<file path="src/rtl/pattern_gen_pkg.sv">
// -----------------------------------------------------------------------------
// pattern_gen_pkg
// Shared types and helpers for the frame-aware pattern generator.
//   mode_e     : pattern select encoding (6 and 7 are reserved and output zero)
//   state_e    : frame/line sequencing states
//   lfsr_taps  : maximal-length Fibonacci tap mask for widths 8..16
//                (bit n-1 set means polynomial term x^n is present)
// -----------------------------------------------------------------------------
package pattern_gen_pkg;

    typedef enum logic [2:0] {
        MODE_CONST = 3'd0,
        MODE_HRAMP = 3'd1,
        MODE_VRAMP = 3'd2,
        MODE_DIAG  = 3'd3,
        MODE_CHECK = 3'd4,
        MODE_PRBS  = 3'd5
    } mode_e;

    typedef enum logic [1:0] {
        ST_IDLE      = 2'd0,
        ST_WAIT_LINE = 2'd1,
        ST_LINE      = 2'd2
    } state_e;

    // Returns zero for an unsupported width; the top rejects such widths
    // at elaboration so a zero mask never reaches hardware.
    function automatic logic [15:0] lfsr_taps(int dw);
        case (dw)
            8:       lfsr_taps = 16'h00B8;  // x^8+x^6+x^5+x^4+1
            9:       lfsr_taps = 16'h0110;  // x^9+x^5+1
            10:      lfsr_taps = 16'h0240;  // x^10+x^7+1
            11:      lfsr_taps = 16'h0500;  // x^11+x^9+1
            12:      lfsr_taps = 16'h0829;  // x^12+x^6+x^4+x+1
            13:      lfsr_taps = 16'h100D;  // x^13+x^4+x^3+x+1
            14:      lfsr_taps = 16'h2015;  // x^14+x^5+x^3+x+1
            15:      lfsr_taps = 16'h6000;  // x^15+x^14+1
            16:      lfsr_taps = 16'hD008;  // x^16+x^15+x^13+x^4+1
            default: lfsr_taps = 16'h0000;
        endcase
    endfunction

endpackage

</file>
<file path="src/rtl/pattern_gen_frame_lfsr.sv">
// -----------------------------------------------------------------------------
// pg_lfsr
// Fibonacci LFSR used for the PRBS pattern. The register value is the next
// pixel to be emitted; it shifts left with the XOR of the tapped bits entering
// at bit 0.
//   clk, rst_n : clock, asynchronous active-low reset (clears the register)
//   load       : load seed (has priority over advance)
//   seed       : DW-bit seed value
//   advance    : step the sequence by one
//   q          : current LFSR value
// -----------------------------------------------------------------------------
module pg_lfsr
    import pattern_gen_pkg::*;
#(
    parameter int DW = 12
) (
    input  logic          clk,
    input  logic          rst_n,
    input  logic          load,
    input  logic [DW-1:0] seed,
    input  logic          advance,
    output logic [DW-1:0] q
);

    localparam logic [15:0]   TAPS_ALL = lfsr_taps(DW);
    localparam logic [DW-1:0] TAPS     = TAPS_ALL[DW-1:0];

    logic [DW-1:0] lfsr_q, lfsr_d;

    always_comb begin
        // NOTE: assign a default first so every path drives lfsr_d and no latch is inferred.
        lfsr_d = lfsr_q;
        if (load) begin
            lfsr_d = seed;
        end else if (advance) begin
            lfsr_d = {lfsr_q[DW-2:0], ^(lfsr_q & TAPS)};
        end
    end

    // NOTE: sequential state uses non-blocking assignments so all flops update together.
    always_ff @(posedge clk or negedge rst_n) begin
        if (!rst_n) begin
            lfsr_q <= '0;
        end else begin
            lfsr_q <= lfsr_d;
        end
    end

    assign q = lfsr_q;

endmodule

</file>
<file path="src/rtl/pattern_gen_frame.sv">
// -----------------------------------------------------------------------------
// pattern_gen_frame
// Frame-aware test pattern generator. f_sync latches the configuration and arms
// line 0; each sync then emits one line of H_ACTIVE pixels, V_ACTIVE lines per
// frame. All outputs are registered.
//   clk, rst_n       : clock, asynchronous active-low reset
//   f_sync           : frame start (latches const_val/dx/dy/mode, clears x/y)
//   sync             : line start
//   const_val        : constant / ramp base / checker colour / PRBS seed
//   dx, dy           : ramp steps, also checker cell size exponents (minus 2)
//   mode             : pattern select (see pattern_gen_pkg::mode_e)
//   pix_data         : pixel value, zero when not valid
//   pix_valid        : pix_data qualifier
//   line_end         : with the last pixel of each line
//   frame_end        : with the last pixel of the last line
//   sync_err         : sync rejected mid-line
//   busy             : frame armed or active
// -----------------------------------------------------------------------------
module pattern_gen_frame
    import pattern_gen_pkg::*;
#(
    parameter int DW       = 12,
    parameter int H_ACTIVE = 1024,
    parameter int V_ACTIVE = 768
) (
    input  logic          clk,
    input  logic          rst_n,
    input  logic          f_sync,
    input  logic          sync,
    input  logic [DW-1:0] const_val,
    input  logic [1:0]    dx,
    input  logic [1:0]    dy,
    input  logic [2:0]    mode,
    output logic [DW-1:0] pix_data,
    output logic          pix_valid,
    output logic          line_end,
    output logic          frame_end,
    output logic          sync_err,
    output logic          busy
);

    localparam int XW = $clog2(H_ACTIVE);
    localparam int YW = (V_ACTIVE > 1) ? $clog2(V_ACTIVE) : 1;
    localparam logic [XW-1:0] X_LAST = XW'(H_ACTIVE - 1);
    localparam logic [YW-1:0] Y_LAST = YW'(V_ACTIVE - 1);

    if (DW < 8 || DW > 16) begin : g_bad_dw
        $error("pattern_gen_frame: DW must be in 8..16");
    end
    if (H_ACTIVE < 2 || V_ACTIVE < 1) begin : g_bad_geometry
        $error("pattern_gen_frame: H_ACTIVE must be >= 2 and V_ACTIVE >= 1");
    end

    state_e        state_q, state_d;
    logic [XW-1:0] x_q, x_d;
    logic [YW-1:0] y_q, y_d;
    logic [DW-1:0] h_acc_q, h_acc_d;     // x * dx, built by repeated addition
    logic [DW-1:0] v_acc_q, v_acc_d;     // y * dy, built by repeated addition
    logic [DW-1:0] const_q, const_d;
    logic [1:0]    dx_q, dx_d;
    logic [1:0]    dy_q, dy_d;
    logic [2:0]    mode_q, mode_d;

    logic [DW-1:0] pix_data_q, pix_data_d;
    logic          pix_valid_q, pix_valid_d;
    logic          line_end_q, line_end_d;
    logic          frame_end_q, frame_end_d;
    logic          sync_err_q, sync_err_d;
    logic          busy_q, busy_d;

    logic          emit;                 // a pixel is registered this cycle
    logic          lfsr_load;
    logic [DW-1:0] lfsr_seed;
    logic [DW-1:0] lfsr_val;
    logic [DW-1:0] dx_ext, dy_ext;
    logic [XW-1:0] cell_x;
    logic [YW-1:0] cell_y;

    assign dx_ext    = {{(DW-2){1'b0}}, dx_q};
    assign dy_ext    = {{(DW-2){1'b0}}, dy_q};
    assign lfsr_seed = (const_val == '0) ? {{(DW-1){1'b0}}, 1'b1} : const_val;

    // Checker cell indices of the pixel being emitted (x_d/y_d hold its coordinates).
    assign cell_x = x_d >> ({1'b0, dx_q} + 3'd2);
    assign cell_y = y_d >> ({1'b0, dy_q} + 3'd2);

    pg_lfsr #(.DW(DW)) u_lfsr (
        .clk     (clk),
        .rst_n   (rst_n),
        .load    (lfsr_load),
        .seed    (lfsr_seed),
        .advance (emit),
        .q       (lfsr_val)
    );

    // Sequencing. x_q/y_q and the accumulators always describe the pixel
    // currently on the output, so the "last pixel" test is x_q == X_LAST.
    always_comb begin
        state_d     = state_q;
        x_d         = x_q;
        y_d         = y_q;
        h_acc_d     = h_acc_q;
        v_acc_d     = v_acc_q;
        const_d     = const_q;
        dx_d        = dx_q;
        dy_d        = dy_q;
        mode_d      = mode_q;
        emit        = 1'b0;
        lfsr_load   = 1'b0;
        sync_err_d  = 1'b0;
        line_end_d  = 1'b0;
        frame_end_d = 1'b0;

        if (f_sync) begin
            // f_sync outranks everything, including a same-cycle sync and an
            // in-progress line (which is aborted without end markers).
            const_d   = const_val;
            dx_d      = dx;
            dy_d      = dy;
            mode_d    = mode;
            x_d       = '0;
            y_d       = '0;
            h_acc_d   = '0;
            v_acc_d   = '0;
            lfsr_load = 1'b1;
            state_d   = ST_WAIT_LINE;
        end else begin
            case (state_q)
                ST_WAIT_LINE: begin
                    if (sync) begin
                        state_d = ST_LINE;
                        emit    = 1'b1;
                        x_d     = '0;
                        h_acc_d = '0;
                    end
                end
                ST_LINE: begin
                    if (x_q != X_LAST) begin
                        emit       = 1'b1;
                        x_d        = x_q + 1'b1;
                        h_acc_d    = h_acc_q + dx_ext;
                        sync_err_d = sync;
                    end else if (y_q == Y_LAST) begin
                        state_d    = ST_IDLE;
                        sync_err_d = sync;
                    end else begin
                        y_d     = y_q + 1'b1;
                        v_acc_d = v_acc_q + dy_ext;
                        x_d     = '0;
                        h_acc_d = '0;
                        // A sync on the last pixel starts the next line with no gap.
                        if (sync) begin
                            emit = 1'b1;
                        end else begin
                            state_d = ST_WAIT_LINE;
                        end
                    end
                end
                default: ;  // ST_IDLE: sync is ignored silently
            endcase
        end

        if (emit) begin
            line_end_d  = (x_d == X_LAST);
            frame_end_d = line_end_d && (y_d == Y_LAST);
        end
        pix_valid_d = emit;
        busy_d      = (state_d != ST_IDLE);
    end

    // Pixel value for the emitted coordinates, using the latched configuration.
    always_comb begin
        pix_data_d = '0;
        if (emit) begin
            case (mode_q)
                MODE_CONST: pix_data_d = const_q;
                MODE_HRAMP: pix_data_d = const_q + h_acc_d;
                MODE_VRAMP: pix_data_d = const_q + v_acc_d;
                MODE_DIAG:  pix_data_d = const_q + h_acc_d + v_acc_d;
                MODE_CHECK: pix_data_d = (cell_x[0] ^ cell_y[0]) ? ~const_q : const_q;
                MODE_PRBS:  pix_data_d = lfsr_val;
                default:    pix_data_d = '0;
            endcase
        end
    end

    always_ff @(posedge clk or negedge rst_n) begin
        if (!rst_n) begin
            state_q     <= ST_IDLE;
            x_q         <= '0;
            y_q         <= '0;
            h_acc_q     <= '0;
            v_acc_q     <= '0;
            const_q     <= '0;
            dx_q        <= '0;
            dy_q        <= '0;
            mode_q      <= '0;
            pix_data_q  <= '0;
            pix_valid_q <= 1'b0;
            line_end_q  <= 1'b0;
            frame_end_q <= 1'b0;
            sync_err_q  <= 1'b0;
            busy_q      <= 1'b0;
        end else begin
            state_q     <= state_d;
            x_q         <= x_d;
            y_q         <= y_d;
            h_acc_q     <= h_acc_d;
            v_acc_q     <= v_acc_d;
            const_q     <= const_d;
            dx_q        <= dx_d;
            dy_q        <= dy_d;
            mode_q      <= mode_d;
            pix_data_q  <= pix_data_d;
            pix_valid_q <= pix_valid_d;
            line_end_q  <= line_end_d;
            frame_end_q <= frame_end_d;
            sync_err_q  <= sync_err_d;
            busy_q      <= busy_d;
        end
    end

    assign pix_data  = pix_data_q;
    assign pix_valid = pix_valid_q;
    assign line_end  = line_end_q;
    assign frame_end = frame_end_q;
    assign sync_err  = sync_err_q;
    assign busy      = busy_q;

endmodule

</file>
<file path="config.mk">
export PLATFORM = asap7
export DESIGN_NAME = pattern_gen_frame
export DESIGN_NICKNAME = d
export VERILOG_FILES = /design/src/rtl/pattern_gen_pkg.sv /design/src/rtl/pattern_gen_frame_lfsr.sv /design/src/rtl/pattern_gen_frame.sv
export SDC_FILE = /design/constraint.sdc
export NUM_CORES = 1
export LEC_CHECK = 0
export ABC_AREA = 1
export BUFFER_PORTS_ARGS = -buffer_cell BUFx2_ASAP7_75t_R
export CORE_ASPECT_RATIO = 1.2
export CORE_MARGIN = 0.5
export CORE_UTILIZATION = 55
export CORNER = BC
export DETAILED_ROUTE_END_ITERATION = 8
export PLACE_DENSITY = 0.75
export RECOVER_POWER = 25
export REMOVE_ABC_BUFFERS = 1
export SLEW_MARGIN = 10
export SYNTH_ARGS = -nofsm -noshare
export SYNTH_HDL_FRONTEND = slang
export SYNTH_SLANG_ARGS = --single-unit
</file>
<file path="constraint.sdc">
# times in ps, capacitances in fF
create_clock -name clk -period 680 [get_ports clk]
set_clock_uncertainty 20 [all_clocks]
set_input_delay 136 -clock clk [delete_from_list [all_inputs] [get_ports clk]]
set_output_delay 136 -clock clk [all_outputs]
set_load 1 [all_outputs]
</file>
<file path="asap7_excerpts/config.mk">
# From asap7/config.mk (excerpt)
# The design's config.mk overrides what is set with ?=.
export DONT_USE_CELLS          = *x1p*_ASAP7* *xp*_ASAP7*
export DONT_USE_CELLS          += SDF* ICG*
export IO_PLACER_H             ?= M4
export IO_PLACER_V             ?= M5
export MIN_ROUTING_LAYER       ?= M2
export MIN_CLK_ROUTING_LAYER   ?= M4
export MAX_ROUTING_LAYER       ?= M7
</file>
<file path="asap7_excerpts/tech.lef">
# From asap7/lef/asap7_tech_1x_201209.lef (excerpt)
LAYER M2
  TYPE ROUTING ;
  DIRECTION HORIZONTAL ;
  WIDTH 0.018 ;
  PITCH 0.045 0.036 ;
END M2
LAYER M3
  TYPE ROUTING ;
  DIRECTION VERTICAL ;
  PITCH 0.036 ;
  WIDTH 0.018 ;
END M3
LAYER M4
  TYPE ROUTING ;
  DIRECTION HORIZONTAL ;
  PITCH 0.048 ;
  WIDTH 0.024 ;
END M4
LAYER M5
  TYPE ROUTING ;
  DIRECTION VERTICAL ;
  PITCH 0.048 ;
  WIDTH 0.024 ;
END M5
LAYER M6
  TYPE ROUTING ;
  DIRECTION HORIZONTAL ;
  PITCH 0.064 ;
  WIDTH 0.032 ;
END M6
LAYER M7
  TYPE ROUTING ;
  DIRECTION VERTICAL ;
  PITCH 0.064 ;
  WIDTH 0.032 ;
  TYPE ROUTING ;
  DIRECTION VERTICAL ;
END M7
# From asap7/lef/asap7sc7p5t_28_R_1x_220121a.lef (excerpt)
SITE asap7sc7p5t
  CLASS CORE ;
  SIZE 0.054 BY 0.270 ;
END asap7sc7p5t
</file>
<file path="asap7_excerpts/setRC.tcl">
# From asap7/setRC.tcl (excerpt)
# kohm/um and fF/um, for estimates until the routed wires are extracted.
set_layer_rc -layer M2 -resistance 4.62311E-02 -capacitance 1.84542E-01
set_layer_rc -layer M3 -resistance 3.63251E-02 -capacitance 1.53955E-01
set_layer_rc -layer M4 -resistance 2.03083E-02 -capacitance 1.89434E-01
set_layer_rc -layer M5 -resistance 1.93005E-02 -capacitance 1.71593E-01
set_layer_rc -layer M6 -resistance 1.18619E-02 -capacitance 1.76146E-01
set_layer_rc -layer M7 -resistance 1.25311E-02 -capacitance 1.47030E-01
set_wire_rc -signal -resistance 3.23151E-02 -capacitance 1.73323E-01
set_wire_rc -clock -resistance 5.13971E-02 -capacitance 1.44549E-01
</file>
<file path="asap7_excerpts/cells.lib">
/* Excerpt of the cell library that the flow read, with its values unchanged. Cells: for some kinds
   of gate, the type with the most instances after synthesis of run 1. It also covers part of the
   worst setup path after synthesis of run 1. Some of that path's arcs have their delay table, in
   full. Of an arc's conditions, only those that set its delay on the path are kept. Units and
   nominal conditions, the same in each file, are given once. Other cells, attributes and tables are
   omitted. */
/* asap7/lib/NLDM/asap7sc7p5t_AO_RVT_FF_nldm_211120.lib.gz */
library (asap7sc7p5t_AO_RVT_FF_nldm_211120) {
  delay_model : table_lookup;
  capacitive_load_unit (1,ff);
  leakage_power_unit : "1pW";
  time_unit : "1ps";
  voltage_unit : "1V";
  nom_temperature : 0;
  nom_voltage : 0.77;
  operating_conditions (PVT_0P77V_0C) {
    process : 1;
    temperature : 0;
    voltage : 0.77;
  }
  cell (AO21x1_ASAP7_75t_R) {
    area : 0.08748;
    leakage_power () {
      value : 82.0151;
    }
    pin (Y) {
      direction : output;
      function : "(A1 * A2) + (B)";
      max_capacitance : 46.08;
    }
    pin (A1) {
      direction : input;
      capacitance : 0.620008;
    }
    pin (A2) {
      direction : input;
      capacitance : 0.634173;
    }
    pin (B) {
      direction : input;
      capacitance : 0.634463;
    }
  }
}
/* asap7/lib/NLDM/asap7sc7p5t_INVBUF_RVT_FF_nldm_220122.lib.gz */
library (asap7sc7p5t_INVBUF_RVT_FF_nldm_211120) {
  cell (INVx1_ASAP7_75t_R) {
    area : 0.04374;
    leakage_power () {
      value : 32.6162;
    }
    pin (Y) {
      direction : output;
      function : "!A";
      max_capacitance : 46.08;
    }
    pin (A) {
      direction : input;
      capacitance : 0.683716;
    }
  }
}
/* asap7/lib/NLDM/asap7sc7p5t_OA_RVT_FF_nldm_211120.lib.gz */
library (asap7sc7p5t_OA_RVT_FF_nldm_211120) {
  lu_table_template (delay_template_7x7_x1) {
    variable_1 : input_net_transition;
    variable_2 : total_output_net_capacitance;
  }
  cell (OAI21x1_ASAP7_75t_R) {
    area : 0.11664;
    pin (Y) {
      direction : output;
      function : "(!A1 * !A2) + (!B)";
      max_capacitance : 46.08;
      timing () {
        related_pin : "A2";
        timing_sense : negative_unate;
        timing_type : combinational;
        cell_fall (delay_template_7x7_x1) {
          index_1 ("5, 10, 20, 40, 80, 160, 320");
          index_2 ("0.72, 1.44, 2.88, 5.76, 11.52, 23.04, 46.08");
          values ( \
            "6.1407, 7.62529, 10.5357, 16.291, 27.7669, 50.6991, 96.5487", \
            "7.03989, 8.62288, 11.5487, 17.3292, 28.7951, 51.7664, 97.5718", \
            "8.36556, 10.1542, 13.3661, 19.3591, 30.8321, 53.7934, 99.5353", \
            "10.1684, 12.3779, 16.1787, 22.8269, 34.9538, 57.8568, 103.512", \
            "12.2802, 15.118, 19.957, 28.0669, 41.8763, 65.9036, 111.606", \
            "14.4928, 18.3007, 24.6923, 35.2034, 52.0272, 79.6169, 127.832", \
            "16.2646, 21.3055, 29.7408, 43.5864, 65.4117, 99.0525, 155.253" \
          );
        }
      }
    }
    pin (A1) {
      direction : input;
      capacitance : 1.23921;
    }
    pin (A2) {
      direction : input;
      capacitance : 1.07892;
    }
    pin (B) {
      direction : input;
      capacitance : 1.37889;
    }
  }
}
/* asap7/lib/NLDM/asap7sc7p5t_SIMPLE_RVT_FF_nldm_211120.lib.gz */
library (asap7sc7p5t_SIMPLE_RVT_FF_nldm_250407) {
  lu_table_template (delay_template_7x7) {
    variable_1 : input_net_transition;
    variable_2 : total_output_net_capacitance;
  }
  cell (FAx1_ASAP7_75t_R) {
    area : 0.20412;
    pin (CON) {
      direction : output;
      function : "(!A * !B) + (!A * !CI) + (!B * !CI)";
      max_capacitance : 46.08;
    }
    pin (SN) {
      direction : output;
      function : "(A * B * !CI) + (A * !B * CI) + (!A * B * CI) + (!A * !B * !CI)";
      max_capacitance : 46.08;
      timing () {
        related_pin : "CI";
        timing_sense : positive_unate;
        timing_type : combinational;
        when : "(!A * B)";
        cell_fall (delay_template_7x7) {
          index_1 ("5, 10, 20, 40, 80, 160, 320");
          index_2 ("0.72, 1.44, 2.88, 5.76, 11.52, 23.04, 46.08");
          values ( \
            "26.2513, 35.3848, 53.402, 89.0951, 160.297, 302.656, 587.313", \
            "27.638, 36.8233, 54.9027, 90.6886, 161.961, 304.28, 588.675", \
            "30.5261, 39.8049, 57.9584, 93.8075, 165.103, 307.413, 591.867", \
            "35.7476, 45.6047, 64.1416, 100.149, 171.524, 313.858, 598.42", \
            "43.4081, 54.8763, 75.4232, 112.767, 184.471, 326.955, 611.678", \
            "54.2142, 67.8727, 92.079, 134.595, 209.984, 353.174, 637.708", \
            "69.7499, 86.1384, 115.123, 165.58, 252.409, 404.132, 690.442" \
          );
        }
      }
    }
    pin (A) {
      direction : input;
      capacitance : 2.04328;
    }
    pin (B) {
      direction : input;
      capacitance : 2.24198;
    }
    pin (CI) {
      direction : input;
      capacitance : 1.65129;
    }
  }
  cell (NAND2x1_ASAP7_75t_R) {
    area : 0.08748;
    cell_leakage_power : 73.0228;
    leakage_power () {
      value : 73.0228;
    }
    pin (Y) {
      direction : output;
      function : "(!A) + (!B)";
      max_capacitance : 46.08;
    }
    pin (A) {
      direction : input;
      capacitance : 1.07898;
    }
    pin (B) {
      direction : input;
      capacitance : 1.08055;
    }
  }
  cell (NOR2x1_ASAP7_75t_R) {
    area : 0.08748;
    cell_leakage_power : 45.8729;
    leakage_power () {
      value : 45.8729;
    }
    pin (Y) {
      direction : output;
      function : "(!A * !B)";
      max_capacitance : 46.08;
    }
    pin (A) {
      direction : input;
      capacitance : 1.08944;
    }
    pin (B) {
      direction : input;
      capacitance : 1.10419;
    }
  }
}
/* asap7/lib/NLDM/asap7sc7p5t_SEQ_RVT_FF_nldm_220123.lib */
library (asap7sc7p5t_SEQ_RVT_FF_nldm_220123) {
  cell (DFFASRHQNx1_ASAP7_75t_R) {
    area : 0.37908;
    leakage_power () {
      value : 190.671;
    }
    pin (QN) {
      direction : output;
      function : "IQN";
      max_capacitance : 46.08;
    }
    pin (CLK) {
      direction : input;
      capacitance : 0.503152;
    }
    pin (D) {
      direction : input;
      capacitance : 0.623429;
    }
    pin (RESETN) {
      direction : input;
      capacitance : 0.802909;
    }
    pin (SETN) {
      direction : input;
      capacitance : 1.16446;
    }
    ff (IQN,IQNN) {
      clear : "!SETN";
      clocked_on : "CLK";
      next_state : "!D";
      preset : "!RESETN";
    }
  }
}
</file>
## Word-level counts from Yosys, hierarchy flattened

Cells that the tools add are included.

- Register bits: 94
- Latch bits: 0
- RAM bits: 0
- Memory bits (read-only): 0
- Output and inout port bits: 17
- Memories kept: 0

- Add/subtract/negate cells: 9
- Multipliers: 0
- Div/mod/pow operators: 0
- $lt $le $gt $ge: 0
- Equality and inequality tests: 11
- Shift-type cells: 2
- Mux-type cells: 42
- Bitwise gates (word level): 2
- Reductions and logical operators: 6

Operators with widths:

| operator | number |
|---|---|
| 12-bit two-way mux | 13 |
| 10-bit two-way mux | 8 |
| 12-bit one-hot mux with 6 select lines | 1 |
| 12-bit adder | 3 |
| 10-bit equality test (second input constant) | 3 |
| 12-bit by 2-bit adder with 12-bit output | 2 |
| 12-bit one-hot mux with 2 select lines | 1 |
| 10-bit by 1-bit adder with 10-bit output (second input constant) | 2 |
| 10-bit one-hot mux with 2 select lines | 1 |
| 10-bit by 3-bit >> shifter with 1-bit output | 2 |
| 12-bit zero test | 1 |
| 12-bit inverter | 1 |
| 12-bit XOR reduction | 1 |
| 1-bit two-way mux | 11 |
| 2-bit two-way mux | 5 |
| 10-bit != test (second input constant) | 1 |
| 2-bit by 2-bit adder with 3-bit output (second input constant) | 2 |
| 3-bit by 2-bit equality test with 1-bit output (second input constant) | 2 |
| 3-bit equality test (second input constant) | 2 |
| 2-bit one-hot mux with 2 select lines | 1 |
| 2-bit nonzero test | 2 |
| 3-bit by 1-bit equality test with 1-bit output (second input constant) | 1 |
| 3-bit zero test | 1 |
| 2-bit by 1-bit equality test with 1-bit output (second input constant) | 1 |
| 4 further kinds | 4 |

## Depth between registers and ports, before layout

Gate-level depths: netlist of run 1.

- Depth in word-level cells: 10
- Depth in mapped cells: 30
- Mapped depth without buffers: 29

## By module

Synthesis of run 1 repeated with hierarchy kept, for this count alone.

- Cells, all modules: 909
- Area total of the unflattened synthesis: 112.762 µm²

By module, submodules not included:

| module | instances | cells an instance | area each (µm²) | seq. area each (µm²) |
|---|---|---|---|---|
| pattern_gen_frame | 1 | 848 | 103.081 | 31.085 |
| pg_lfsr | 1 | 61 | 9.681 | 4.549 |

## Worst setup path before layout of run 1

OpenSTA, ideal clock, no wires.

- Path type: input to register
- Start point: input f_sync
- End point: register pix_data_q[11] (netlist: pix_data[11])
- Setup time: 15.6 ps
- Data arrival time: 539.0 ps
- Setup slack: 105.5 ps
- Stages on the path: 24
- Cells stage by stage: BUFx2 BUFx2 AOI21x1 INVx1 NOR2x1 FAx1 INVx1 NAND2x1 AOI21x1 AOI21x1 OAI21x1 AO21x1 MAJx2 FAx1 AND3x1 AO21x1 INVx1 XOR2x2 INVx1 AOI21x1 OR2x2 AOI21x1 OAI21x1 AOI21x1

- Elaborated cells between the ends (all ways): 14
- Classes of those cells: add/sub (3); shift (2); mux (8); bitwise (1)

RTL lines:

| item | line | text |
|---|---|---|
| start: declaration | pattern_gen_frame.sv:28 | `input logic f_sync,` |
| 12-bit two-way mux * | pattern_gen_frame.sv:114 | `if (f_sync) begin` |
| via h_acc_d[1] | pattern_gen_frame.sv:57 | `logic [DW-1:0] h_acc_q, h_acc_d;` |
| 12-bit adder * | pattern_gen_frame.sv:177, pattern_gen_frame.sv:179 |  |
| 12-bit adder | pattern_gen_frame.sv:179 | `MODE_DIAG: pix_data_d = const_q + h_acc_d + v_acc_d;` |
| 12-bit one-hot mux with 6 select lines * | pattern_gen_frame.sv:175 | `case (mode_q)` |
| 12-bit two-way mux * | pattern_gen_frame.sv:174 | `if (emit) begin` |
| via pix_data_d[11] | pattern_gen_frame.sv:64 | `logic [DW-1:0] pix_data_q, pix_data_d;` |
| end signal: assignment | pattern_gen_frame.sv:214 | `pix_data_q <= pix_data_d;` |
| end: declaration | pattern_gen_frame.sv:64 |  |

The timed path passes the listed nets; every way through them passes the cells marked *.
A chain may end at the register's enable or synchronous reset.

## Worst setup path in the final report of run 1

- Start point: register dx_q[0]
- End point: register pix_data_q[11] (netlist: pix_data[11])

- Longest elaborated chain between the ends: 8
- Elaborated cells between the ends (all ways): 12
- Classes of those cells: add/sub (4); shift (1); mux (6); bitwise (1)

Ends and longest elaborated chain:

| item | line | text |
|---|---|---|
| start: declaration | pattern_gen_frame.sv:60 | `logic [1:0] dx_q, dx_d;` |
| start signal: assignment | pattern_gen_frame.sv:195 | `dx_q <= '0;` |
| start signal: assignment | pattern_gen_frame.sv:211 | `dx_q <= dx_d;` |
| 12-bit by 2-bit adder with 12-bit output * | pattern_gen_frame.sv:141 | `h_acc_d = h_acc_q + dx_ext;` |
| 12-bit two-way mux * | pattern_gen_frame.sv:138 | `if (x_q != X_LAST) begin` |
| 12-bit one-hot mux with 2 select lines * | pattern_gen_frame.sv:128 | `case (state_q)` |
| 12-bit two-way mux * | pattern_gen_frame.sv:114 |  |
| via h_acc_d[1] | pattern_gen_frame.sv:57 |  |
| 12-bit adder * | pattern_gen_frame.sv:177, pattern_gen_frame.sv:179 |  |
| 12-bit adder | pattern_gen_frame.sv:179 |  |
| 12-bit one-hot mux with 6 select lines * | pattern_gen_frame.sv:175 |  |
| 12-bit two-way mux * | pattern_gen_frame.sv:174 |  |
| via pix_data_d[11] | pattern_gen_frame.sv:64 |  |

Marked as above.

## The excerpt's cells in the synthesized netlist of run 1

Cells by type:

| cell | number | total area (µm²) |
|---|---|---|
| INVx1 | 172 | 7.523 |
| DFFASRHQNx1 | 94 | 35.634 |
| NOR2x1 | 90 | 7.873 |
| AO21x1 | 71 | 6.211 |
| NAND2x1 | 63 | 5.511 |
| OAI21x1 | 52 | 6.065 |
| FAx1 | 8 | 1.633 |
| other types (30) | 354 | 40.328 |
| total | 904 | 110.779 |

## Slew, load and delay along the worst setup path after synthesis of run 1

OpenSTA, ideal clock, no wires.

- Path type: input to register
- Input arrival: 136.0 ps

Arc by arc:

| cell | arc | edges | input slew (ps) | fanout | output load (fF) | cell delay (ps) |
|---|---|---|---|---|---|---|
| BUFx2 | A -> Y | rise -> rise | 0.0 | 6 | 5.63 | 17.5 |
| BUFx2 | A -> Y | rise -> rise | 19.6 | 10 | 11.45 | 31.0 |
| AOI21x1 | B -> Y | rise -> fall | 36.7 | 3 | 3.21 | 17.8 |
| INVx1 | A -> Y | fall -> rise | 23.1 | 3 | 3.64 | 19.0 |
| NOR2x1 | A -> Y | rise -> fall | 26.2 | 2 | 2.66 | 17.8 |
| FAx1 | A -> CON | fall -> rise | 21.1 | 2 | 1.99 | 24.8 |
| INVx1 | A -> Y | rise -> fall | 42.1 | 2 | 2.12 | 15.9 |
| NAND2x1 | A -> Y | fall -> rise | 19.7 | 1 | 1.09 | 13.4 |
| AOI21x1 | A2 -> Y | rise -> fall | 14.6 | 1 | 1.09 | 8.4 |
| AOI21x1 | A2 -> Y | fall -> rise | 13.0 | 2 | 2.18 | 13.2 |
| OAI21x1 | A2 -> Y | rise -> fall | 19.1 | 3 | 2.79 | 13.0 |
| AO21x1 | A1 -> Y | fall -> fall | 18.2 | 1 | 0.66 | 17.9 |
| MAJx2 | A -> Y | fall -> fall | 7.5 | 1 | 1.65 | 19.9 |
| FAx1 | CI -> SN | fall -> fall | 9.7 | 2 | 1.25 | 34.3 |
| AND3x1 | C -> Y | fall -> fall | 26.9 | 1 | 0.63 | 17.1 |
| AO21x1 | B -> Y | fall -> fall | 6.8 | 1 | 0.68 | 15.3 |
| INVx1 | A -> Y | fall -> rise | 7.4 | 2 | 1.66 | 8.5 |
| XOR2x2 | B -> Y | rise -> fall | 12.0 | 2 | 1.92 | 21.3 |
| INVx1 | A -> Y | fall -> rise | 9.7 | 3 | 3.56 | 14.3 |
| AOI21x1 | B -> Y | rise -> fall | 23.1 | 3 | 3.08 | 14.7 |
| OR2x2 | B -> Y | fall -> fall | 22.7 | 1 | 1.24 | 21.0 |
| AOI21x1 | A1 -> Y | fall -> rise | 7.8 | 1 | 1.08 | 8.6 |
| OAI21x1 | A2 -> Y | rise -> fall | 12.5 | 1 | 1.09 | 8.2 |
| AOI21x1 | A2 -> Y | fall -> rise | 18.0 | 1 | 0.62 | 9.9 |

- Data arrival time: 539.0 ps
- Required time: 644.4 ps
- Setup slack: 105.5 ps

==> flow_metrics.py, run 1 <==
metrics = {
    "sta": {
        "slew_violations": 0,
        "finalCritPeriodShare_pct": 86.54,
        "slew_headroom_pct": 26.24,
        "min_period_ps": 588.5,
        "final.setup.tns_ps": 0,
        "worstMarginPinSlew_ps": 236.0,
        "rsz0062_at_grt": "no",
        "setup_violations": 0,
        "hold_viol": 0,
        "fmax_mhz": 1699,
    },
    "clocking": {
        "cts_tree": "built",
        "hold_buffers": 0,
        "cts_setup_buffers": 0,
        "cts-root-buf": "BUFx4",
        "clock_sinks": 94,
        "clock_path_buffers": 2,
        "cts_htree_levels": 3,
        "numCtsBuffers": 9,
        "clk_pin_slew_ps": 23,
        "insertion_delay_ps": 50,
        "post_cts_resized": 0,
    },
    "setup_path": {
        "critPathLaunchType": "register",
        "worst_setup_path_end_kind": "register",
        "crit_fanout": 6,
        "worstSetupPathType": "reg2reg",
        "reg2reg_slack_ps": 92,
        "crit_required_ps": 697,
        "slowest_stage": "DFFASRHQNx1",
        "arrival_ps": 606,
        "cp_slowest_stage_delay_ps": 65,
    },
    "global_route": {
        "grt_pass1_wl_mm": 3.520,
        "use_m4_pct": 1.824,
        "first_global_vias": 7230,
        "overflow": 0,
        "grt_busiest_layer": "M3",
        "grt_use_total_pct": 11.90,
        "use_m3_pct": 27.00,
        "gr-usage-m2_pct": 26.56,
        "grt_max_degree": 65,
    },
    "placement": {
        "place_hpwl_mm": 1.724,
        "place.gp.congestion": 0.5763,
        "placed_cell_area_um2": 119.1,
        "portBuffers": 39,
        "place_inst": 1122,
    },
    "pwr": {
        "p_int_uw": 273.7,
        "ir_drop_uv": 1291,
        "p_clk_share_pct": 29.2,
        "sw_frac_of_total_pct": 40.17,
        "p_sw_uw": 183.8,
        "power_frac_seq_pct": 35.7,
        "p_total_uw": 457.6,
        "leakage_nw": 62.28,
        "power_density_nw_per_um2": 3786,
        "p_comb_share_pct": 35.2,
    },
    "yosys": {
        "synthArstFlopShare_pct": 100.0,
        "synthDistinctLibCells": 37,
        "synth_top_area_share_pct": 32.17,
        "ys_ff_latch": 94,
        "ys_warn_count": 1,
        "ys_seq_area_share_pct": 32.17,
        "synth_fa_ha_area_share_pct": 1.711,
        "synthSimpleGateAreaFrac_pct": 26.95,
        "synth_area_leaders": "DFFASRHQNx1 32%, AOI21x1 7.4%, NOR2x1 7.1%",
        "netlist_area_um2": 110.8,
        "synth_ff_type": "DFFASRHQNx1",
        "yosys.area.top_type": "DFFASRHQNx1",
        "postSynthCellCount": 904,
        "synth-xor-area-share_pct": 4.212,
        "synth_comb_area_leader": "simple AND/OR/NAND/NOR gates",
        "synth_compound_area_share_pct": 25.39,
        "syn_area_per_cell_um2": 0.1225,
    },
    "drt": {
        "totalWireLength_mm": 2.191,
        "avgRoutedWirePerCell_um": 1.925,
        "routed_via_density": 6.886,
        "drc": 0,
        "drt_first_pass_iters": 4,
        "num_vias": 7836,
        "drt_iter0_markers": 185,
        "ant_nets": 0,
    },
    "die": {
        "die-area_um2": 230.9,
        "fp-row-count": 57,
        "start_util_pct": 55.77,
        "pin_count": 40,
        "die_width_um": 13.96,
        "die_h_um": 16.55,
        "core_area_um2": 198.6,
    },
    "layout": {
        "finish.instance_area_um2": 120.8,
        "layout-drive-gt1-share_pct": 20.02,
        "area_delta_synth_final_pct": 9.081,
        "layout.nets": 1050,
        "n_antenna_cell": 0,
        "fin_cells": 1138,
        "n_fill_cell": 1135,
    },
    "flow_run": {
        "max_cap_viol_count": 0,
    },
    "min_path": {
        "hp-class": "reg2reg",
    },
    "run_status": {
        "status": "completed",
    },
}
synth_stat cells, types with 7 or more instances:
cell           n
BUFx2         28
OAI21x1       52
XOR2x2        23
NOR2x1        90
AO221x1       18
AO21x1        71
INVx2          8
AND2x2        47
NOR2x2        11
NOR3x1         7
AND3x1        35
AO32x1         9
NAND2x2       14
NAND3x1       10
AOI21x1       70
FAx1           8
NAND2x1       63
INVx1        172
DFFASRHQNx1   94
OA21x2        23
logic make-up after synthesis:
| kind of cell | count (synthesis) |
|---|---|
| AOI/OAI and AO/OA | 255 |
| buffers and inverters | 214 |
| and+or+nand+nor | 301 |
| other | 1 |
| DFF | 94 |
| adders and majority gates | 10 |
| xor gates and xnor gates | 29 |
critical path, delay by kind of cell (launching register included):
family	cells	cell delay (ps)
adders and majority gates	4	124
xor gates and xnor gates	1	22
and+or+nand+nor	7	121
DFF	1	65
buffers and inverters	6	86
AOI/OAI and AO/OA	10	132
final timing paths:
path	start	endpoint	cells past startpoint
setup / recovery	dx_q[0]	pix_data[11]	28
hold / removal	v_acc_q[11]	v_acc_q[11]	1
setup reg to reg	dx_q[0]	pix_data[11]	28
hold reg to reg	v_acc_q[11]	v_acc_q[11]	1
max in group asynchronous	rst_n	mode_q[0]	2
min in group asynchronous	rst_n	y_q[5]	1
cell usage in the layout (no fill, tap or decap), types with 3 or more instances in the layout:
cell | Yosys | final
BUFx2 | 28 | 43
NAND2x1 | 63 | 63
NAND3x1 | 10 | 10
TIEHIx1 | 1 | 94
OA21x2 | 23 | 23
AOI21x1 | 70 | 70
AND3x1 | 35 | 35
INVx2 | 8 | 8
AO21x1 | 71 | 71
XNOR2x2 | 5 | 5
OR4x1 | 3 | 3
DFFASRHQNx1 | 94 | 94
NOR2x2 | 11 | 11
NOR2x1 | 90 | 90
BUFx4 | 0 | 9
AO221x1 | 18 | 18
OR5x1 | 3 | 3
FAx1 | 8 | 8
INVx1 | 172 | 172
AND2x2 | 47 | 47
AND5x1 | 5 | 5
XOR2x2 | 23 | 23
NAND2x2 | 14 | 14
OAI21x1 | 52 | 52
AND4x1 | 6 | 6
OA211x2 | 6 | 6
AO32x1 | 9 | 9
NOR3x1 | 7 | 7
metrics by stage:
step / utilization, % / hold slack [ps] / setup slack, ps
global placement: 59.96 / 24.19 / 57.83
CTS: 60.89 / 25.66 / 95.89
global route: 60.84 / 27.08 / 69.47
detailed placement: 59.96 / 25.56 / 53.38
finish: 60.84 / 25.04 / 91.51
floorplan: - / 23.14 / 61.48
per-layer routing:
layer / vias to the layer above / wire length, µm / part of all wire, %
M1: 3040 / - / -
M2: 4379 / 770 / 35
M3: 384 / 1216 / 55
M4: 33 / 174 / 7.9
M5: 0 / 30 / 1.4
M6: 0 / 0 / 0
M7: - / 0 / 0
final cells by class:
type / instances / area [µm²] / area share, %
Tie cell: 94 / 4.112 / 3.403
Timing Repair Buffer: 45 / 3.383 / 2.799
Tap cell: 114 / 3.324 / 2.751
Inverter: 180 / 7.990 / 6.612
Clock inverter: 3 / 0.2770 / 0.2292
Clock buffer: 13 / 1.575 / 1.303
Multi-Input combinational cell: 595 / 64.55 / 53.41
Sequential cell: 94 / 35.63 / 29.49
registers in the layout, summed over array words and instances, names as in the netlist:
register   count
busy           1
const_q       12
dx_q           2
dy_q           2
frame_end      1
h_acc_q       12
line_end       1
mode_q         3
pix_data      12
pix_valid      1
state_q        2
sync_err       1
u_lfsr.q      12
v_acc_q       12
x_q           10
y_q           10
power by group through the flow:
| stage | Combinational [mW] | Sequential [mW] | Clock (mW) |
|---|---|---|---|
| floorplan | 0.132 | 0.166 | 0 |
| global placement | 0.159 | 0.168 | 0 |
| detailed placement | 0.160 | 0.168 | 0 |
| CTS | 0.161 | 0.163 | 0.135 |
| global route | 0.168 | 0.164 | 0.140 |
| finish | 0.161 | 0.163 | 0.133 |
Power figures use the tool's default switching activity.
==> run 2, diff against run 1 <==
--- a/config.mk
+++ b/config.mk
@@ -12,7 +12,7 @@
 export CORE_UTILIZATION = 55
 export CORNER = BC
 export DETAILED_ROUTE_END_ITERATION = 8
-export PLACE_DENSITY = 0.75
+export PLACE_DENSITY = 0.77
 export RECOVER_POWER = 25
 export REMOVE_ABC_BUFFERS = 1
 export SLEW_MARGIN = 10
==> constraint.sdc (replaced) <==
# times in ps, capacitances in fF
create_clock -name clk -period 473 [get_ports clk]
set_clock_uncertainty 20 [all_clocks]
set_input_delay 94.6 -clock clk [delete_from_list [all_inputs] [get_ports clk]]
set_output_delay 94.6 -clock clk [all_outputs]
set_load 1 [all_outputs]
==> run 2 against run 1 <==
  * Power grew 52%
  * Core utilization grew 7.1 points
  * Non-clock buffer count grew 151
  * The run now ends with negative setup slack unresolved
==> flow_metrics.py, run 2 (synthesized netlist as in run 1, its figures left out) <==
metrics = {
    "clocking": {
        "cts_tree": "built",
        "insertion_delay_ps": 53,
        "numCtsBuffers": 9,
        "clock_path_buffers": 2,
        "clk_pin_slew_ps": 25,
        "hold_buffers": 0,
        "cts_htree_levels": 3,
        "clock_sinks": 94,
        "cts-root-buf": "BUFx4",
    },
    "setup_path": {
        "r2r_end": "pix_data[11]",
        "crit_required_ps": 490,
        "crit_fanout": 3,
        "timing.rr.start": "dx_q[0]",
        "worst_setup_path_end_kind": "register",
        "r2r_cells": 28,
        "critPathLaunchType": "register",
        "cp_slowest_stage_delay_ps": 49,
        "arrival_ps": 525,
        "slowest_stage": "DFFASRHQNx1",
        "reg2reg_slack_ps": -35,
        "worstSetupPathType": "reg2reg",
    },
    "drt": {
        "ant_nets": 0,
        "drc": 0,
        "totalWireLength_mm": 2.384,
        "num_vias": 8617,
        "drt_iter0_markers": 166,
        "drt_first_pass_iters": 4,
        "m2Wirelength_um": 759,
        "wl_m4_um": 213,
        "routed_via_density": 6.685,
        "avgRoutedWirePerCell_um": 1.849,
        "route.m3.wl_mm": 1.380,
    },
    "layout": {
        "layout.nets": 1201,
        "area_delta_synth_final_pct": 21.85,
        "mostFrequentLayoutCells": "169 x INVx1, 150 x BUFx3, 94 x DFFASRHQNx1, 94 x TIEHIx1, 89 x NOR2x1",
        "finish.instance_area_um2": 135.0,
        "n_antenna_cell": 0,
        "layout-drive-gt1-share_pct": 30.64,
        "n_fill_cell": 1103,
        "mostFrequentLayoutCell": "INVx1",
    },
    "die": {
        "pin_count": 40,
        "die_width_um": 13.96,
        "core_area_um2": 198.6,
        "die-area_um2": 230.9,
        "start_util_pct": 55.77,
        "fp-row-count": 57,
        "die_h_um": 16.55,
    },
    "sta": {
        "hold_viol": 0,
        "rsz0062_at_grt": "yes",
        "final.setup.tns_ps": -99.68,
        "setup_violations": 7,
        "slew_headroom_pct": 39.21,
        "fin_ws_ps": -34.79,
        "min_period_ps": 507.8,
        "slew_violations": 0,
        "finalCritPeriodShare_pct": 107.4,
        "worstMarginPinSlew_ps": 194.5,
        "fmax_mhz": 1969,
    },
    "pwr": {
        "p_comb_share_pct": 38.4,
        "sw_frac_of_total_pct": 40.13,
        "p_total_uw": 697.3,
        "power_density_nw_per_um2": 5166,
        "ir_drop_uv": 2033,
        "leakage_nw": 79.69,
        "p_int_uw": 417.4,
        "power_frac_seq_pct": 33.4,
        "p_clk_share_pct": 28.3,
        "p_sw_uw": 279.8,
    },
    "global_route": {
        "grt_use_total_pct": 12.94,
        "overflow": 0,
        "first_global_vias": 8173,
        "grt_pass1_wl_mm": 3.841,
        "grt_max_degree": 60,
    },
    "run_status": {
        "violations": "negative setup slack",
        "status": "finished, violations left",
    },
    "placement": {
        "pre_cts_slack_ps": -55.61,
        "portBuffers": 39,
        "placed_cell_area_um2": 131.7,
        "place_hpwl_mm": 1.924,
        "place.gp.congestion": 0.5873,
    },
    "min_path": {
        "hp-class": "reg2reg",
        "hold_depth": 1,
        "min-delay-start": "v_acc_q[11]",
        "min_to": "v_acc_q[11]",
    },
    "flow_run": {
        "max_cap_viol_count": 0,
    },
}
-- run 2: cell count changes in the layout (fill, tap and decap cells not counted), sizes merged --
cell	delta
BUF	+150
CKINVDC	+2
INV	-1
-- run 2: area by class of cell --
type                    count  area, µm²  area share (%)
inverters                 180      8.048           5.962
repair buffers            196      16.91           12.53
multi-input cells         595      64.66           47.90
well taps                 114      3.324           2.463
flip-flops and latches     94      35.63           26.40
clock buffers              12      1.458           1.080
clock inverters             4     0.8311          0.6157
tie cells                  94      4.112           3.046
-- run 2: per-layer routing --
layer  track usage [%]  vias up  part of all wire [%]
M1                   -     3341                     -
M3               30.67      483                    58
M4               1.652       32                   8.9
M5               1.977        0                   1.3
M2               27.69     4761                    32
M6                   0        0                     0
M7                   0        -                     0
-- run 2: worst max path at each step --
| stage | from | end | cells past startpoint |
|---|---|---|---|
| 2_1_floorplan | f_sync | pix_data[11] | 22 |
| 3_3_place_gp | sync | pix_data[11] | 27 |
| 3_5_place_dp | sync | pix_data[11] | 27 |
| 4_1_cts | dx_q[0] | pix_data[11] | 28 |
| 5_1_grt | dx_q[0] | pix_data[11] | 28 |
| 6_report | dx_q[0] | pix_data[11] | 28 |
-- run 2: repair_timing --
item                       CTS  global route
resized for setup            3             3
setup buffers                6             5
pin swaps                   22            21
setup endpoints to repair    8             8
-- run 2: worst max-delay path: cells and delay by family (launching register included) --
| family | cells | cell delay [ps] |
|---|---|---|
| fa+ha+maj | 4 | 115 |
| compound gates | 10 | 114 |
| simple gates | 7 | 104 |
| buf+inv | 6 | 66 |
| flops | 1 | 49 |
| xor+xnor | 1 | 22 |
-- run 2: per-stage QoR --
step,hold slack [ps],utilization (%),std cells
after CTS,25.70,67.78,1285
after global routing,26.43,67.96,1289
after global placement,24.21,66.31,1263
final,24.92,67.96,1289
after floorplan,23.14,-,963
after detailed placement,25.57,66.31,1263
-- run 2: power by group through the flow --
stage	Clock, mW	Combinational [mW]	Sequential [mW]
final	0.197	0.268	0.233
after floorplan	0	0.189	0.239
after global placement	0	0.262	0.238
after global routing	0.206	0.278	0.234
after CTS	0.198	0.266	0.233
after detailed placement	0	0.264	0.239
==> run 3, diff against run 2 <==
--- a/config.mk
+++ b/config.mk
@@ -18,4 +18,7 @@
 export SLEW_MARGIN = 10
 export SYNTH_ARGS = -nofsm -noshare
 export SYNTH_HDL_FRONTEND = slang
+export SYNTH_HIERARCHICAL = 1
+export SYNTH_MINIMUM_KEEP_SIZE = 0
 export SYNTH_SLANG_ARGS = --single-unit
+export TNS_END_PERCENT = 20
==> run 3 against run 2 <==
  * The run still ends with negative setup slack unresolved
  * Sequential share of layout area increased by 0.13 points
  * Critical path type unchanged
  * Largest cell class unchanged
  * Register-to-register slack got worse by 5 ps
  * Count of clock-buffer cells in the layout down 1
  * First-iteration DRC count up 7.2%
  * Synthesized area increased by 1.8%
  * Non-clock buffer count shrank 15
==> flow_metrics.py, run 3 <==
metrics = {
    "global_route": {
        "overflow": 0,
        "first_global_vias": 7827,
        "grt_use_total_pct": 12.00,
        "grt_pass1_wl_mm": 3.635,
        "grt_max_degree": 40,
    },
    "sta": {
        "fin_hold_ws_ps": 16.72,
        "worstMarginPinSlew_ps": 136.6,
        "finalCritPeriodShare_pct": 108.5,
        "hold_viol": 0,
        "fmax_mhz": 1949,
        "min_period_ps": 513.1,
        "slew_headroom_pct": 57.30,
        "slew_violations": 0,
        "fin_ws_ps": -40.06,
        "final.setup.tns_ps": -67.40,
        "rsz0062_at_grt": "yes",
        "setup_violations": 4,
    },
    "yosys": {
        "syn_area_per_cell_um2": 0.1241,
        "synth_common_cells": "171 x INVx1, 98 x NOR2x1, 94 x DFFASRHQNx1, 70 x AO21x1, 69 x NAND2x1",
        "synthDistinctLibCells": 41,
        "synth_ff_type": "DFFASRHQNx1",
        "yosysMostFrequentCell": "INVx1",
        "synth_top_area_share_pct": 31.60,
        "ys_seq_area_share_pct": 31.60,
        "ys_ff_latch": 94,
        "yosys.area.top_type": "DFFASRHQNx1",
        "postSynthCellCount": 909,
        "ys_warn_count": 33,
        "netlist_area_um2": 112.8,
        "synthArstFlopShare_pct": 100.0,
        "synth_area_leaders": "DFFASRHQNx1 32%, NOR2x1 7.6%, INVx1 6.6%",
    },
    "clocking": {
        "insertion_delay_ps": 51,
        "clock_sinks": 94,
        "cts_htree_levels": 3,
        "cts-root-buf": "BUFx4",
        "cts_tree": "built",
        "clk_pin_slew_ps": 24,
        "hold_buffers": 0,
        "numCtsBuffers": 9,
        "clock_path_buffers": 2,
    },
    "min_path": {
        "min_to": "u_lfsr/q[10]",
        "min-delay-start": "u_lfsr/q[9]",
        "hold_depth": 1,
        "hp-class": "reg2reg",
    },
    "layout": {
        "mostFrequentLayoutCells": "167 x INVx1, 137 x BUFx3, 98 x NOR2x1",
        "mostFrequentLayoutCell": "INVx1",
        "n_fill_cell": 1135,
        "layout-drive-gt1-share_pct": 28.69,
        "multi_input_area_um2": 66.00,
        "n_antenna_cell": 0,
        "register_area_um2": 35.63,
        "area_delta_synth_final_pct": 19.12,
        "layout.nets": 1189,
    },
    "die": {
        "pin_count": 40,
        "core_area_um2": 200.3,
        "fp-row-count": 57,
        "die_h_um": 16.69,
        "die-area_um2": 234.8,
        "die_width_um": 14.07,
        "start_util_pct": 56.30,
    },
    "drt": {
        "drc": 0,
        "routed_via_density": 6.566,
        "ant_nets": 0,
        "drt_first_pass_iters": 2,
        "drt_iter0_markers": 178,
        "num_vias": 8391,
        "avgRoutedWirePerCell_um": 1.732,
        "totalWireLength_mm": 2.214,
    },
    "pwr": {
        "power_density_nw_per_um2": 4883,
        "p_total_uw": 655.9,
        "leakage_nw": 77.74,
        "ir_drop_uv": 1786,
    },
    "setup_path": {
        "crit_required_ps": 490,
        "cp_top_family": "simple AND/OR/NAND/NOR gates",
        "reg2reg_slack_ps": -40,
        "crit_fanout": 2,
        "critPathLaunchType": "register",
        "r2r_cells": 29,
        "arrival_ps": 530,
        "cp_slowest_stage_delay_ps": 47,
        "worstSetupPathType": "reg2reg",
        "worst_setup_path_end_kind": "register",
        "r2r_end": "pix_data[11]",
        "slowest_stage": "DFFASRHQNx1",
        "worst-path-buf-inv": 5,
        "cp_common_cell": "NAND2x1",
        "timing.rr.start": "dx_q[0]",
    },
    "placement": {
        "pre_cts_slack_ps": -70.94,
        "place.gp.congestion": 0.5788,
        "place_hpwl_mm": 1.855,
        "portBuffers": 39,
    },
    "run_status": {
        "status": "finished, violations left",
        "violations": "negative setup slack",
    },
    "flow_run": {
        "max_cap_viol_count": 0,
    },
}
run 3: changes by cell type in the layout (fill, tap and decap cells not counted), sizes merged, moves of 4 or more:
cell and change:
XOR2 +8, AOI211 +4, OAI21 +11, AOI22 +18
AOI21 -12, NOR2 +8, BUF -16, AND2 -14
AND4 -5, AO221 -15
run 3: worst max path at each step:
| stage | from | to | slack (ps) | depth (start not counted) |
|---|---|---|---|---|
| floorplan | state_q[0] | pix_data[11] | -128 | 26 |
| global placement | sync | pix_data[11] | -64 | 28 |
| detailed placement | sync | pix_data[11] | -71 | 28 |
| CTS | h_acc_q[0] | pix_data[11] | -43 | 30 |
| global route | h_acc_q[0] | pix_data[11] | -57 | 30 |
| finish | dx_q[0] | pix_data[11] | -40 | 29 |
run 3: routing by layer:
layer | up-vias | part of all wire (%) | wire length [µm] | GRT usage, %
M6 | 0 | 0 | 0 | 0
M5 | 0 | 1.5 | 33 | 2.096
M2 | 4666 | 35 | 774 | 26.49
M7 | - | 0 | 0 | 0
M1 | 3324 | - | - | -
M3 | 361 | 57 | 1256 | 27.61
M4 | 40 | 6.8 | 150 | 1.656
run 3: kinds of logic (layout without fill, tap and decap cells):
logic type | Yosys count | count (layout) | synth area share, %
DFF | 94 | 94 | 31.60
adders and majority gates | 9 | 9 | 1.500
AOI/OAI and AO/OA | 260 | 260 | 25.81
other | 2 | 94 | 0.07758
buffers and inverters | 212 | 375 | 9.788
xor gates and xnor gates | 36 | 36 | 5.120
and+or+nand+nor | 296 | 296 | 26.11
run 3: metrics by stage:
step / instance area [µm²] / util (%) / std cells
2_1_floorplan: 113.7 / - / 967
3_3_place_gp: 131.6 / 65.71 / 1252
3_5_place_dp: 131.6 / 65.71 / 1252
4_1_cts: 133.9 / 66.88 / 1273
5_1_grt: 134.3 / 67.07 / 1278
6_report: 134.3 / 67.07 / 1278
run 3: repair_timing:
| item | 4_1_cts | 5_1_grt |
|---|---|---|
| pin swaps | 14 | 10 |
| gates resized for setup | 2 | 2 |
| setup buffers | 5 | 5 |
| setup endpoints to repair | 4 | 8 |
| cloned | 0 | 0 |
run 3: layout make-up:
| class | count | area share (%) |
|---|---|---|
| Multi-Input combinational cell | 601 | 49.14 |
| Sequential cell | 94 | 26.53 |
| Timing Repair Buffer | 181 | 11.47 |
| Inverter | 178 | 5.937 |
| Tie cell | 94 | 3.061 |
| Tap cell | 114 | 2.475 |
| Clock buffer | 11 | 0.8683 |
| Clock inverter | 5 | 0.5210 |
run 3: report_power, final:
part / internal (mW) / switching, mW
sequential: 0.212 / 0.0176
combinational: 0.105 / 0.142
clock: 0.0664 / 0.112
total: 0.384 / 0.272
